### src/rtl/disco_pkg.sv
// Shared definitions for the disk/memory block-copy controller.
package disco_pkg;

    localparam int DATA_WIDTH      = 16;
    localparam int DISK_ADDR_WIDTH = 15;
    localparam int MEM_ADDR_WIDTH  = 10;
    localparam int LEN_WIDTH       = 16;

    localparam logic DIR_DISK2MEM = 1'b0;
    localparam logic DIR_MEM2DISK = 1'b1;

    typedef enum logic [2:0] {
        ST_IDLE  = 3'd0,
        ST_READ  = 3'd1,
        ST_WAIT  = 3'd2,
        ST_WRITE = 3'd3,
        ST_DONE  = 3'd4
    } state_e;

endpackage

### src/rtl/disco_addr_gen.sv
// Wrapping disk/memory pointers and the words-done counter for one transfer.
// The *_nxt outputs expose the value the pointers take at the next edge so the
// controller can register its address outputs in the same cycle.
module disco_addr_gen
    import disco_pkg::*;
#(
    parameter int DISK_ADDR_WIDTH_P = DISK_ADDR_WIDTH,
    parameter int MEM_ADDR_WIDTH_P  = MEM_ADDR_WIDTH,
    parameter int LEN_WIDTH_P       = LEN_WIDTH
) (
    input  logic                         clk,
    input  logic                         rst_n,
    input  logic                         load,
    input  logic                         step,
    input  logic [DISK_ADDR_WIDTH_P-1:0] disk_base,
    input  logic [MEM_ADDR_WIDTH_P-1:0]  mem_base,
    input  logic [LEN_WIDTH_P-1:0]       length,
    output logic [DISK_ADDR_WIDTH_P-1:0] disk_ptr_nxt,
    output logic [MEM_ADDR_WIDTH_P-1:0]  mem_ptr_nxt,
    output logic [LEN_WIDTH_P-1:0]       words_done,
    output logic                         last
);

    logic [DISK_ADDR_WIDTH_P-1:0] disk_ptr_q, disk_ptr_d;
    logic [MEM_ADDR_WIDTH_P-1:0]  mem_ptr_q, mem_ptr_d;
    logic [LEN_WIDTH_P-1:0]       len_q, len_d;
    logic [LEN_WIDTH_P-1:0]       cnt_q, cnt_d;
    logic [LEN_WIDTH_P:0]         cnt_inc_s;

    // Next pointer/counter values: load a new command or advance by one word.
    always_comb begin
        disk_ptr_d = disk_ptr_q;
        mem_ptr_d  = mem_ptr_q;
        len_d      = len_q;
        cnt_d      = cnt_q;
        if (load) begin
            disk_ptr_d = disk_base;
            mem_ptr_d  = mem_base;
            len_d      = length;
            cnt_d      = {LEN_WIDTH_P{1'b0}};
        end else if (step) begin
            disk_ptr_d = disk_ptr_q + {{(DISK_ADDR_WIDTH_P-1){1'b0}}, 1'b1};
            mem_ptr_d  = mem_ptr_q + {{(MEM_ADDR_WIDTH_P-1){1'b0}}, 1'b1};
            cnt_d      = cnt_q + {{(LEN_WIDTH_P-1){1'b0}}, 1'b1};
        end else begin
            cnt_d      = cnt_q;
        end
    end

    // Last-word detect is evaluated one bit wider so a full-range length cannot wrap.
    always_comb begin
        cnt_inc_s = {1'b0, cnt_q} + {{LEN_WIDTH_P{1'b0}}, 1'b1};
        last      = (cnt_inc_s >= {1'b0, len_q});
    end

    // Pointer and counter registers.
    always_ff @(posedge clk or negedge rst_n) begin
        if (!rst_n) begin
            disk_ptr_q <= {DISK_ADDR_WIDTH_P{1'b0}};
            mem_ptr_q  <= {MEM_ADDR_WIDTH_P{1'b0}};
            len_q      <= {LEN_WIDTH_P{1'b0}};
            cnt_q      <= {LEN_WIDTH_P{1'b0}};
        end else begin
            disk_ptr_q <= disk_ptr_d;
            mem_ptr_q  <= mem_ptr_d;
            len_q      <= len_d;
            cnt_q      <= cnt_d;
        end
    end

    assign disk_ptr_nxt = disk_ptr_d;
    assign mem_ptr_nxt  = mem_ptr_d;
    assign words_done   = cnt_q;

endmodule

### src/rtl/disco_transfer_ctrl.sv
// Block-copy controller between main memory and the secondary disk.
// Each word takes READ (drive source address), WAIT (capture data) and WRITE
// (drive destination with a one-cycle strobe). All outputs are registered and
// computed from the next state, so they line up with the state they belong to.
module disco_transfer_ctrl
    import disco_pkg::*;
#(
    parameter int DATA_WIDTH_P      = DATA_WIDTH,
    parameter int DISK_ADDR_WIDTH_P = DISK_ADDR_WIDTH,
    parameter int MEM_ADDR_WIDTH_P  = MEM_ADDR_WIDTH,
    parameter int LEN_WIDTH_P       = LEN_WIDTH
) (
    input  logic                         clk,
    input  logic                         rst_n,
    input  logic                         start,
    input  logic                         dir,
    input  logic [DISK_ADDR_WIDTH_P-1:0] disk_base,
    input  logic [MEM_ADDR_WIDTH_P-1:0]  mem_base,
    input  logic [LEN_WIDTH_P-1:0]       length,
    input  logic                         abort,
    output logic                         busy,
    output logic                         done,
    output logic                         aborted,
    output logic [LEN_WIDTH_P-1:0]       words_done,
    output logic [DISK_ADDR_WIDTH_P-1:0] disk_addr,
    output logic [DATA_WIDTH_P-1:0]      disk_wdata,
    output logic                         disk_tr,
    input  logic [DATA_WIDTH_P-1:0]      disk_q,
    output logic [MEM_ADDR_WIDTH_P-1:0]  mem_addr,
    output logic [DATA_WIDTH_P-1:0]      mem_wdata,
    output logic                         mem_we,
    input  logic [DATA_WIDTH_P-1:0]      mem_q
);

    state_e                       state_q, state_d;
    logic                         dir_q, dir_d;
    logic [DATA_WIDTH_P-1:0]      buf_q, buf_d;
    logic                         busy_q, busy_d;
    logic                         done_q, done_d;
    logic                         aborted_q, aborted_d;
    logic [DISK_ADDR_WIDTH_P-1:0] disk_addr_q, disk_addr_d;
    logic [MEM_ADDR_WIDTH_P-1:0]  mem_addr_q, mem_addr_d;
    logic [DATA_WIDTH_P-1:0]      disk_wdata_q, disk_wdata_d;
    logic [DATA_WIDTH_P-1:0]      mem_wdata_q, mem_wdata_d;
    logic                         disk_tr_q, disk_tr_d;
    logic                         mem_we_q, mem_we_d;

    logic                         load_s;
    logic                         step_s;
    logic                         last_s;
    logic [DISK_ADDR_WIDTH_P-1:0] disk_ptr_nxt_s;
    logic [MEM_ADDR_WIDTH_P-1:0]  mem_ptr_nxt_s;
    logic [LEN_WIDTH_P-1:0]       words_done_s;

    disco_addr_gen #(
        .DISK_ADDR_WIDTH_P (DISK_ADDR_WIDTH_P),
        .MEM_ADDR_WIDTH_P  (MEM_ADDR_WIDTH_P),
        .LEN_WIDTH_P       (LEN_WIDTH_P)
    ) u_addr_gen (
        .clk          (clk),
        .rst_n        (rst_n),
        .load         (load_s),
        .step         (step_s),
        .disk_base    (disk_base),
        .mem_base     (mem_base),
        .length       (length),
        .disk_ptr_nxt (disk_ptr_nxt_s),
        .mem_ptr_nxt  (mem_ptr_nxt_s),
        .words_done   (words_done_s),
        .last         (last_s)
    );

    // Next state, data capture and next registered outputs.
    always_comb begin
        state_d      = state_q;
        dir_d        = dir_q;
        buf_d        = buf_q;
        aborted_d    = aborted_q;
        disk_addr_d  = disk_addr_q;
        mem_addr_d   = mem_addr_q;
        disk_wdata_d = disk_wdata_q;
        mem_wdata_d  = mem_wdata_q;
        load_s       = 1'b0;
        step_s       = 1'b0;

        case (state_q)
            ST_IDLE: begin
                if (start) begin
                    load_s    = 1'b1;
                    dir_d     = dir;
                    aborted_d = 1'b0;
                    if (length == {LEN_WIDTH_P{1'b0}}) begin
                        state_d = ST_DONE;
                    end else begin
                        state_d = ST_READ;
                    end
                end else begin
                    state_d = ST_IDLE;
                end
            end
            ST_READ: begin
                if (abort) begin
                    state_d   = ST_DONE;
                    aborted_d = 1'b1;
                end else begin
                    state_d = ST_WAIT;
                end
            end
            ST_WAIT: begin
                if (dir_q == DIR_MEM2DISK) begin
                    buf_d = mem_q;
                end else begin
                    buf_d = disk_q;
                end
                if (abort) begin
                    state_d   = ST_DONE;
                    aborted_d = 1'b1;
                end else begin
                    state_d = ST_WRITE;
                end
            end
            ST_WRITE: begin
                // The strobe for this word is already on the pins; it counts even on abort.
                step_s = 1'b1;
                if (abort) begin
                    state_d   = ST_DONE;
                    aborted_d = 1'b1;
                end else if (last_s) begin
                    state_d = ST_DONE;
                end else begin
                    state_d = ST_READ;
                end
            end
            ST_DONE: begin
                state_d = ST_IDLE;
            end
            default: begin
                state_d = ST_IDLE;
            end
        endcase

        busy_d    = (state_d == ST_READ) || (state_d == ST_WAIT) || (state_d == ST_WRITE);
        done_d    = (state_d == ST_DONE);
        disk_tr_d = (state_d == ST_WRITE) && (dir_d == DIR_MEM2DISK);
        mem_we_d  = (state_d == ST_WRITE) && (dir_d == DIR_DISK2MEM);

        // Only the side in use moves; the other address holds its last value.
        if ((state_d == ST_READ) || (state_d == ST_WAIT)) begin
            if (dir_d == DIR_MEM2DISK) begin
                mem_addr_d = mem_ptr_nxt_s;
            end else begin
                disk_addr_d = disk_ptr_nxt_s;
            end
        end else if (state_d == ST_WRITE) begin
            if (dir_d == DIR_MEM2DISK) begin
                disk_addr_d  = disk_ptr_nxt_s;
                disk_wdata_d = buf_d;
            end else begin
                mem_addr_d  = mem_ptr_nxt_s;
                mem_wdata_d = buf_d;
            end
        end else begin
            disk_addr_d = disk_addr_q;
        end
    end

    // FSM state, data buffer and registered outputs.
    always_ff @(posedge clk or negedge rst_n) begin
        if (!rst_n) begin
            state_q      <= ST_IDLE;
            dir_q        <= 1'b0;
            buf_q        <= {DATA_WIDTH_P{1'b0}};
            busy_q       <= 1'b0;
            done_q       <= 1'b0;
            aborted_q    <= 1'b0;
            disk_addr_q  <= {DISK_ADDR_WIDTH_P{1'b0}};
            mem_addr_q   <= {MEM_ADDR_WIDTH_P{1'b0}};
            disk_wdata_q <= {DATA_WIDTH_P{1'b0}};
            mem_wdata_q  <= {DATA_WIDTH_P{1'b0}};
            disk_tr_q    <= 1'b0;
            mem_we_q     <= 1'b0;
        end else begin
            state_q      <= state_d;
            dir_q        <= dir_d;
            buf_q        <= buf_d;
            busy_q       <= busy_d;
            done_q       <= done_d;
            aborted_q    <= aborted_d;
            disk_addr_q  <= disk_addr_d;
            mem_addr_q   <= mem_addr_d;
            disk_wdata_q <= disk_wdata_d;
            mem_wdata_q  <= mem_wdata_d;
            disk_tr_q    <= disk_tr_d;
            mem_we_q     <= mem_we_d;
        end
    end

    assign busy       = busy_q;
    assign done       = done_q;
    assign aborted    = aborted_q;
    assign words_done = words_done_s;
    assign disk_addr  = disk_addr_q;
    assign disk_wdata = disk_wdata_q;
    assign disk_tr    = disk_tr_q;
    assign mem_addr   = mem_addr_q;
    assign mem_wdata  = mem_wdata_q;
    assign mem_we     = mem_we_q;

endmodule

### config.mk
export PLATFORM = asap7
export DESIGN_NAME = disco_transfer_ctrl
export DESIGN_NICKNAME = d
export VERILOG_FILES = /design/src/rtl/disco_pkg.sv /design/src/rtl/disco_addr_gen.sv /design/src/rtl/disco_transfer_ctrl.sv
export SDC_FILE = /design/constraint.sdc
export NUM_CORES = 1
export LEC_CHECK = 0
export ABC_AREA = 1
export BUFFER_PORTS_ARGS = -buffer_cell BUFx3_ASAP7_75t_R
export CAP_MARGIN = 20
export CELL_PAD_IN_SITES_DETAIL_PLACEMENT = 1
export CELL_PAD_IN_SITES_GLOBAL_PLACEMENT = 1
export CORE_MARGIN = 2
export CORE_UTILIZATION = 42
export CORNER = BC
export DETAILED_ROUTE_END_ITERATION = 12
export PLACE_DENSITY = 0.87
export SLEW_MARGIN = 30
export SYNTH_ARGS = -nofsm -noshare
export SYNTH_HDL_FRONTEND = slang
export SYNTH_SLANG_ARGS = --single-unit
### constraint.sdc
# times in ps, capacitances in fF
create_clock -name clk -period 340 [get_ports clk]
set_clock_uncertainty 15 [all_clocks]
set_input_delay 0 -clock clk [delete_from_list [all_inputs] [get_ports clk]]
set_output_delay 0 -clock clk [all_outputs]
set_load 0.5 [all_outputs]
After elaboration in Yosys (flattened, before gate mapping)
Cells that the tools add are included.
{ "totals": {"reg_bits": 139, "in_bits": 78, "out_inout_bits": 78, "word_cells": 82} }
{ "op_classes": {"addsub": 4, "order_cmp": 1, "n_eq_ne": 12, "mux": 31, "bitwise": 2, "reduce_logical": 16} }
{ "op_table": {"columns": ["cell", "count"], "rows": [
  ["$mux W15", 6],
  ["$mux W16", 4],
  ["$mux W10", 6],
  ["$mux W3", 6],
  ["$add A16 B1 Y17 const B", 1],
  ["$ge A17 B16 Y1", 1],
  ["$add A16 B1 Y16 const B", 1],
  ["$logic_not A16 Y1", 1],
  ["$add A15 B1 Y15 const B", 1],
  ["$reduce_and A3 Y1", 5],
  ["$eq A3 B2 Y1 const B", 4],
  ["$pmux W3 S4", 1],
  ["$add A10 B1 Y10 const B", 1],
  ["$reduce_bool A2 Y1", 4],
  ["$mux W1", 7],
  ["$eq A3 B1 Y1 const B", 2],
  ["$ne A2 B2 Y1 const B", 3],
  ["$ne A2 B1 Y1 const B", 2],
  ["$eq A3 B3 Y1 const B", 1],
  ["$logic_not A3 Y1", 1],
  ["$reduce_or A3 Y1", 1],
  ["$logic_and A1 B1 Y1", 2],
  ["$logic_or A1 B1 Y1", 2],
  ["$not A1 Y1", 2],
  ["$pmux W1 S2", 1]
]} }

Logic depth before layout (Yosys ltp)
Gate-level depths: netlist of the first run.
{ "depth": {"depth_word": 9, "mapped_depth": 20, "mapped_depth_nobuf": 18} }

By module
A second synthesis of the first run with hierarchy kept.
{ "unflattened": {"hier_cells": 766, "hier_area_um2": 109.904} }
{ "modules_own_cells": {"columns": ["mod", "n_inst", "cells_per_inst", "area_per_inst_um2", "seq_area_each_um2"], "rows": [
  ["disco_transfer_ctrl", 1, 404, 57.941, 30.705],
  ["disco_addr_gen", 1, 362, 51.963, 21.608]
]} }

Worst setup path after synthesis of the first run
No wires, ideal clock.
{ "synth_timing": {"kind": "reg-to-reg", "startpoint": "reg u_addr_gen.cnt_q[4] (netlist: u_addr_gen.words_done[4])", "endpoint": "reg disk_addr_q[14] (netlist: disk_addr[14])", "setup_ps": 15.0, "t_arrival_ps": 336.2, "required_ps": 310.0, "slack_ps": -26.2, "stages_incl_launch_ff": 17, "n_path_buf": 1, "path_cell_list": "DFFASRHQNx1 NOR2x1 NAND2x1 NOR3x1 XOR2x2 XOR2x2 NAND2x2 NOR2x2 NAND2x2 NOR2x1 NOR2x1 NAND3x1 AOI21x1 OAI21x1 BUFx12f NAND3x1 NAND2x1"} }
{ "synth_between": {"elab_chain_len": 9, "word_cells_on_any_way": 14, "classes_between": "1 x add/sub; 1 x order compare; 4 x eq/ne; 4 x mux; 4 x reduce/logical"} }
{ "synth_rtl": {"columns": ["element", "line_no", "rtl"], "rows": [
  ["start: declaration", "disco_addr_gen.sv:27", "logic [LEN_WIDTH_P-1:0] cnt_q, cnt_d;"],
  ["start signal: assignment", "disco_addr_gen.sv:62", "cnt_q <= {LEN_WIDTH_P{1'b0}};"],
  ["start signal: assignment", "disco_addr_gen.sv:67", "cnt_q <= cnt_d;"],
  ["$add A16 B1 Y17 *", "disco_addr_gen.sv:52", "cnt_inc_s = {1'b0, cnt_q} + {{LEN_WIDTH_P{1'b0}}, 1'b1};"],
  ["$ge A17 B16 Y1 *", "disco_addr_gen.sv:53", "last = (cnt_inc_s >= {1'b0, len_q});"],
  ["$mux W3 *", "disco_transfer_ctrl.sv:128", "end else if (last_s) begin"],
  ["$mux W3 *", "disco_transfer_ctrl.sv:125", "if (abort) begin"],
  ["$pmux W3 S4 *", "disco_transfer_ctrl.sv:86", "case (state_q)"],
  ["$eq A3 B1 Y1 or $eq A3 B2 Y1 (tied branches)", "disco_transfer_ctrl.sv:148", "if ((state_d == ST_READ) || (state_d == ST_WAIT)) begin"],
  ["$logic_or A1 B1 Y1", "disco_transfer_ctrl.sv:148", null],
  ["$ne A2 B2 Y1 (no source line) or $reduce_bool A2 Y1 (tied branches)", null, null],
  ["$reduce_and A3 Y1 (no source line)", null, null],
  ["end signal: assignment", "disco_transfer_ctrl.sv:176", "disk_addr_q <= {DISK_ADDR_WIDTH_P{1'b0}};"],
  ["end signal: assignment", "disco_transfer_ctrl.sv:189", "disk_addr_q <= disk_addr_d;"],
  ["end: declaration", "disco_transfer_ctrl.sv:41", "logic [DISK_ADDR_WIDTH_P-1:0] disk_addr_q, disk_addr_d;"]
]} }
Every way passes the cells marked *; elsewhere a longest branch is shown, timed or not.
A chain may end at the register's enable or synchronous reset.

Final worst setup path of the first run
{ "layout_timing": {"startpoint": "reg u_addr_gen.cnt_q[2] (netlist: u_addr_gen.words_done[2])", "endpoint": "reg disk_addr_q[6] (netlist: disk_addr[6])"} }
Same word-level chain as after synthesis.

==> results.toml, run 1 <==
[drt]
finalWirelength_um = 4452
wl_m4_um = 463
vias_per_cell = 6.656
wl_m2_um = 1365
top_layer = "M7"
drc_errors = 0
vias = 11240
dr.pass1.iters = 4
drt_first_iter_violations = 206
postRouteAntennaNets = 0
wl_m3_um = 2481
wire_per_inst_um = 2.637

[yosys]
async_flop_share_pct = 100.0
synth_xor_area_share_pct = 4.473
ys_top_cells_by_count = "DFFASRHQNx1, INVx1, AO21x1"
synth_comb_area_leader = "simple AND/OR/NAND/NOR gates"
ys_ff_latch = 138
synth-adder-area-share_pct = 0.4399
yosys.area_share.simple_pct = 25.64
ys_warn_count = 1
ys_seq_area_share_pct = 43.85
netlist_area_sq_um = 119.3
synth_top_area_share_pct = 43.85
synth_top_area_cell = "DFFASRHQNx1"
synth_cell_types = 36
synth_cells = 843
synth_flop_cell = "DFFASRHQNx1"
synth_area_per_cell_sq_um = 0.1415
synth.most_common_cell = "DFFASRHQNx1"
synth_compound_area_share_pct = 17.89
ys_top_cells_by_area = "DFFASRHQNx1, AO21x1, NOR2x1"

[hold_path]
holdCritStartpoint = "disk_q[5]"
worstHoldPathCells = 7
min_path_type = "in2reg"

[global_routing]
grt_pass1_wl_um = 5639
grt_pass1_vias = 10170
overflow = 0
gr-usage-all-layers_pct = 10.20
grt_max_degree = 54

[sta]
worst_pin_slew_ps = 131.7
setup_ws_ps = -29.94
finalHoldViolCount = 0
rsz0062_at_grt = "true"
tns_ps = -623.7
slew_headroom_pct = 58.84
final.period_utilization_pct = 108.8
min_period_ps = 369.9
drv_slew = 0
setup_viol = 25
max_freq_mhz = 2703

[power_and_ir_drop]
ir_drop_mv = 7.899
p_leak_nw = 100.3
powerDensity_nw_per_um2 = 22120
p_total_w = 0.003978

[outcome]
run_status = "finished with violations"
violations = "negative setup slack"

[placement]
gp_congestion = 0.5328
place_hpwl_um = 2190
place_ws_ps = -5.878
io_buffers = 155
placed_area_sq_um = 144.0

[clock_network]
cts_root_buf = "BUFx4"
cts_inserted_buffers = 17
clk_latency_ps = 67
h-tree-depth = 4
clock_path_buffers = 2
cts_tree = "built"
cts_num_sinks = 138
clkTransAtPathRegs_ps = 15

[critical_path]
critical_path.reg2reg.startpoint = "u_addr_gen.words_done[2]"
cp.arrival_ps = 404
r2r_setup_slack_ps = -30
worst-setup-path-type = "reg2reg"
ff2ff_path_depth = 17
crit_path_start_kind = "register"
path_max_fanout = 8
critPathCaptureType = "register"
critical_path.startpoint = "u_addr_gen.words_done[2]"
required_ps = 374

[cells_and_area]
fin_util_pct = 65.02
nFillCells = 2187
diodes = 0
final_nets = 1631
drive_gt1_share_pct = 47.06
fin_area_sq_um = 179.8
syn2layout_area_growth_pct = 50.74

[die]
coreArea_sq_um = 276.6
die_h_um = 20.85
num_rows = 61
die_width_um = 20.85
die_area_sq_um = 434.9
start_util_pct = 43.13
io_pins = 156

[job]
max_cap_violations = 0
==> registers in the layout, summed over array words and instances (netlist names), 15 cells and up <==
signal,cells
disk_wdata,16
u_addr_gen.words_done,16
disk_addr,15
mem_wdata,16
buf_q,16
u_addr_gen.disk_ptr_q,15
u_addr_gen.len_q,16
==> cell type report <==
cell class / count / area [sq um] / area share, %
Tap cell: 122 / 3.558 / 1.978
Timing Repair Buffer: 593 / 47.47 / 26.40
Multi-Input combinational cell: 543 / 58.64 / 32.61
Tie cell: 138 / 6.036 / 3.356
Clock buffer: 17 / 3.368 / 1.873
Inverter: 122 / 5.409 / 3.008
Clock inverter: 15 / 3.047 / 1.694
Sequential cell: 138 / 52.31 / 29.09
==> report_power, final <==
part / switching [W] / internal [W]
combinational: 0.00113 / 0.00109
clock: 0.000319 / 0.000314
sequential: 0.000194 / 0.000935
==> stage by stage <==
stage	cells	hold WS (ps)
detailed placement	1273	-0.3659
global route	1688	0.4209
CTS	1573	-31.34
finish	1688	1.292
global placement	1272	-0.4026
floorplan	980	-31.90
==> final timing paths <==
kind                                                 end
worst max register to register              disk_addr[6]
worst max-delay path                        disk_addr[6]
worst min-delay path                            buf_q[5]
max in group asynchronous       u_addr_gen.words_done[3]
worst min register to register             mem_wdata[15]
min in group asynchronous                   disk_addr[4]
==> routing by layer <==
layer	vias to the layer above	track usage [%]
M2	6303	20.09
M4	125	3.893
M3	816	22.97
M6	2	0
M1	3988	-
M7	-	0
M5	2	2.378
==> worst max-delay path: stages (launching register included) <==
cell	delay (ps)
DFFASRHQNx1	46
NOR2x1	19
NAND2x2	17
NOR2x2	22
NAND2x2	21
XOR2x1	26
XOR2x1	25
NAND2x2	11
NOR2x2	12
NAND2x2	9
NOR2x1	12
NOR2x1	12
NAND3x1	17
AOI21x1	16
OAI21x1	22
BUFx6f	21
NAND3x1	11
NAND2x1	10
==> cells in the final DEF, fill, tap and decap left out, types with 2 or more instances in the layout <==
cell type	synthesis	layout
AO22x1	2	2
XOR2x2	26	26
OA21x2	12	12
XNOR2x2	4	4
MAJx2	4	4
AND3x1	27	27
AND2x2	38	38
NOR3x1	6	5
CKINVDCx5p33	0	4
BUFx6f	2	12
NAND3x2	4	9
INVx4	0	3
BUFx10	0	16
INVx3	0	2
INVx5	0	3
NAND3x1	35	30
OR4x1	5	5
DFFASRHQNx1	138	138
OAI21x1	59	59
AOI21x1	17	17
TIEHIx1	1	138
NOR2x1	99	99
BUFx2	31	366
INVx2	3	5
AO21x1	101	101
AO32x1	16	16
XOR2x1	2	2
CKINVDCx6p67	0	3
NAND2x1	67	66
INVx1	119	117
NAND2x2	6	7
BUFx3	0	214
NOR2x2	5	5
OR5x1	3	3
==> kinds of logic after synthesis <==
family | count (synthesis)
AND/OR/NAND/NOR | 297
XOR/XNOR | 33
other | 1
adder cells (fa/ha/maj) | 4
buffers and inverters | 161
flip-flops | 138
AO/OA/AOI/OAI | 209
==> what timing repair did <==
item | CTS | global route
gates cloned | 1 | 1
pin swaps | 5 | 20
setup endpoints to repair | 25 | 25
setup buffers | 4 | 11
hold endpoints to repair | 234 | 51
hold buffers | 263 | 103
resized for setup | 5 | 10
(Power assumes the default switching activity.)
==> run 2, diff against run 1 <==
--- a/config.mk
+++ b/config.mk
@@ -8,3 +8,2 @@
 export ABC_AREA = 1
-export BUFFER_PORTS_ARGS = -buffer_cell BUFx3_ASAP7_75t_R
 export CAP_MARGIN = 20
@@ -13,6 +12,7 @@
 export CORE_MARGIN = 2
-export CORE_UTILIZATION = 42
+export CORE_UTILIZATION = 45
 export CORNER = BC
 export DETAILED_ROUTE_END_ITERATION = 12
-export PLACE_DENSITY = 0.87
+export DONT_BUFFER_PORTS = 1
+export PLACE_DENSITY = 0.85
 export SLEW_MARGIN = 30
==> constraint.sdc (replaced) <==
# times in ps, capacitances in fF
create_clock -name clk -period 340 [get_ports clk]
set_clock_uncertainty 15 [all_clocks]
set_input_delay 34 -clock clk [delete_from_list [all_inputs] [get_ports clk]]
set_output_delay 34 -clock clk [all_outputs]
set_load 0.5 [all_outputs]
==> run 2 against run 1 <==
  * Combinational power down 16%
  * Maximum frequency up 0.82%
  * Wire length down 23%
  * Count of clock-buffer cells in the layout up 3
  * The flow still finishes with violations (negative setup slack)
  * Highest routed layer unchanged
  * Largest cell class unchanged
==> results.toml, run 2 (synthesis gave the netlist of run 1 again) <==
[cells_and_area]
drive_gt1_share_pct = 34.18
diodes = 0
fin_area_sq_um = 154.7
final_common_cell = "BUFx2"
final_nets = 1332
fin_cells = 1385
nFillCells = 1925
layout_common_cells = "BUFx2, DFFASRHQNx1, TIEHIx1, INVx1, AO21x1"
syn2layout_area_growth_pct = 29.62

[critical_path]
cp.depth = 17
cp.arrival_ps = 401
path_cells = "NOR2x1 > NAND2x2 > NOR2x2 > NAND2x2 > XOR2x1 > BUFx3 > BUFx3 > MAJx2 > OAI21x1 > AOI21x1 > NOR2x1 > NOR3x1 > OAI21x1 > AOI21x1 > BUFx6f > OAI21x1 > NAND2x2"
critPathSlowestCell = "DFFASRHQNx1"
path_max_fanout = 8
ff2ff_path_depth = 17
path_buf_inv = 3
r2r_setup_slack_ps = -27
r2r_end = "disk_addr[13]"
worst-setup-path-type = "reg2reg"
cp_slowest_stage_delay_ps = 45
critPathCaptureType = "register"
required_ps = 375
critical_path.reg2reg.startpoint = "u_addr_gen.words_done[2]"
path_delay_family = "simple AND/OR/NAND/NOR gates"
crit_path_start_kind = "register"

[global_routing]
grt_pass1_wl_um = 5220
overflow = 0
grt_pass1_vias = 9311
grt_max_degree = 91
gr-usage-all-layers_pct = 9.974

[sta]
worst_pin_slew_ps = 172.0
drv_slew = 0
setup_ws_ps = -26.94
max_freq_mhz = 2725
slew_headroom_pct = 46.26
min_period_ps = 366.9
final.period_utilization_pct = 107.9
finalHoldViolCount = 0
setup_viol = 25
rsz0062_at_grt = "true"

[placement]
gp_congestion = 0.5354
placed_area_sq_um = 131.2
place_hpwl_um = 2077
io_buffers = 0
dp.cells = 1127

[clock_network]
clock_path_buffers = 2
cts_num_sinks = 138
cts_root_buf = "BUFx4"
cts_inserted_buffers = 17
clkTransAtPathRegs_ps = 14
clk_latency_ps = 64
h-tree-depth = 4
cts_tree = "built"

[drt]
vias = 9420
drt_first_iter_violations = 274
wire_per_inst_um = 2.461
dr.pass1.iters = 4
vias_per_cell = 6.801
finalWirelength_um = 3409
drc_errors = 0
postRouteAntennaNets = 0

[hold_path]
worstHoldPathCells = 6
holdCritStartpoint = "disk_base[11]"
whs_endpoint = "disk_addr[11]"
min_path_type = "in2reg"

[job]
max_cap_violations = 0

[outcome]
run_status = "finished with violations"
violations = "negative setup slack"

[die]
die_h_um = 20.28
die_width_um = 20.28
start_util_pct = 46.23
io_pins = 156
coreArea_sq_um = 258.1
num_rows = 59
die_area_sq_um = 411.4

[power_and_ir_drop]
p_total_w = 0.003641
ir_drop_mv = 9.755
p_leak_nw = 82.66
powerDensity_nw_per_um2 = 23540
[run 2: changes by cell type in the layout (fill, tap and decap cells not counted), moves of 2 or more]
| cell | before | now |
|---|---|---|
| BUFx2 | 366 | 214 |
| BUFx3 | 214 | 71 |
| BUFx6f | 12 | 7 |
| NAND3x1 | 30 | 35 |
| NAND3x2 | 9 | 4 |
| BUFx12 | 0 | 2 |
| BUFx8 | 0 | 2 |
| CKINVDCx6p67 | 3 | 1 |
| INVx1 | 117 | 119 |
| INVx2 | 5 | 3 |
[run 2: metal layers]
metal | wire length, um | global-route usage [%]
M2 | 1083 | 19.63
M3 | 1762 | 21.79
M4 | 426 | 4.446
M5 | 132 | 2.533
M6 | 2 | 0.05897
M7 | 1 | 0.04123
[run 2: per-stage QoR]
stage	TNS [ps]	util, %	hold slack (ps)	setup slack (ps)
detailed placement	-229.8	50.84	10.02	-10.78
floorplan	-415.1	-	2.097	-26.05
CTS	-315.7	59.58	0.5840	-15.10
global placement	-182.3	50.84	9.954	-8.738
finish	-575.3	59.93	3.250	-26.94
global route	-863.4	59.93	1.343	-36.97
[run 2: timing repair]
| item | CTS | global route |
|---|---|---|
| endpoints found under the setup margin | 25 | 26 |
| gates cloned | 1 | 0 |
| hold buffers | 214 | 1 |
| setup buffers | 4 | 5 |
| endpoints found under the hold margin | 255 | 18 |
| pin swaps | 2 | 10 |
[run 2: worst max-delay path by stage]
stage                                        start       endpoint  slack, ps
after floorplan           u_addr_gen.words_done[0]  disk_addr[14]        -26
after global placement    u_addr_gen.words_done[8]    mem_addr[3]         -9
after detailed placement  u_addr_gen.words_done[4]   disk_addr[1]        -11
after CTS                 u_addr_gen.words_done[1]    mem_addr[8]        -15
after global routing      u_addr_gen.words_done[2]    mem_addr[4]        -37
final                     u_addr_gen.words_done[2]  disk_addr[13]        -27
[run 2: where the power goes]
| group | switching [W] | internal (W) | leakage [nW] |
|---|---|---|---|
| clock network | 0.000289 | 0.000357 | 4.77 |
| registers | 0.000186 | 0.000936 | 15.5 |
| logic | 0.000998 | 0.000876 | 62.4 |
[run 2: worst register-to-register path, delay by kind of cell, from the launching register on]
family,cells,stage delay (ps)
AOI/OAI and AO/OA,5,73
buffers and inverters,3,51
xor gates and xnor gates,1,29
DFF,1,45
adders and majority gates,1,19
and+or+nand+nor,7,122
[run 2: final cells by class]
class                           count  area [sq um]  area share [%]
Sequential cell                   138         52.31           33.83
Timing Repair Buffer              294         23.33           15.08
Multi-Input combinational cell    543         58.10           37.57
Clock inverter                     12         2.041           1.320
Inverter                          122         5.380           3.479
Clock buffer                       20         4.010           2.593
Tie cell                          138         6.036           3.903
Tap cell                          118         3.441           2.225
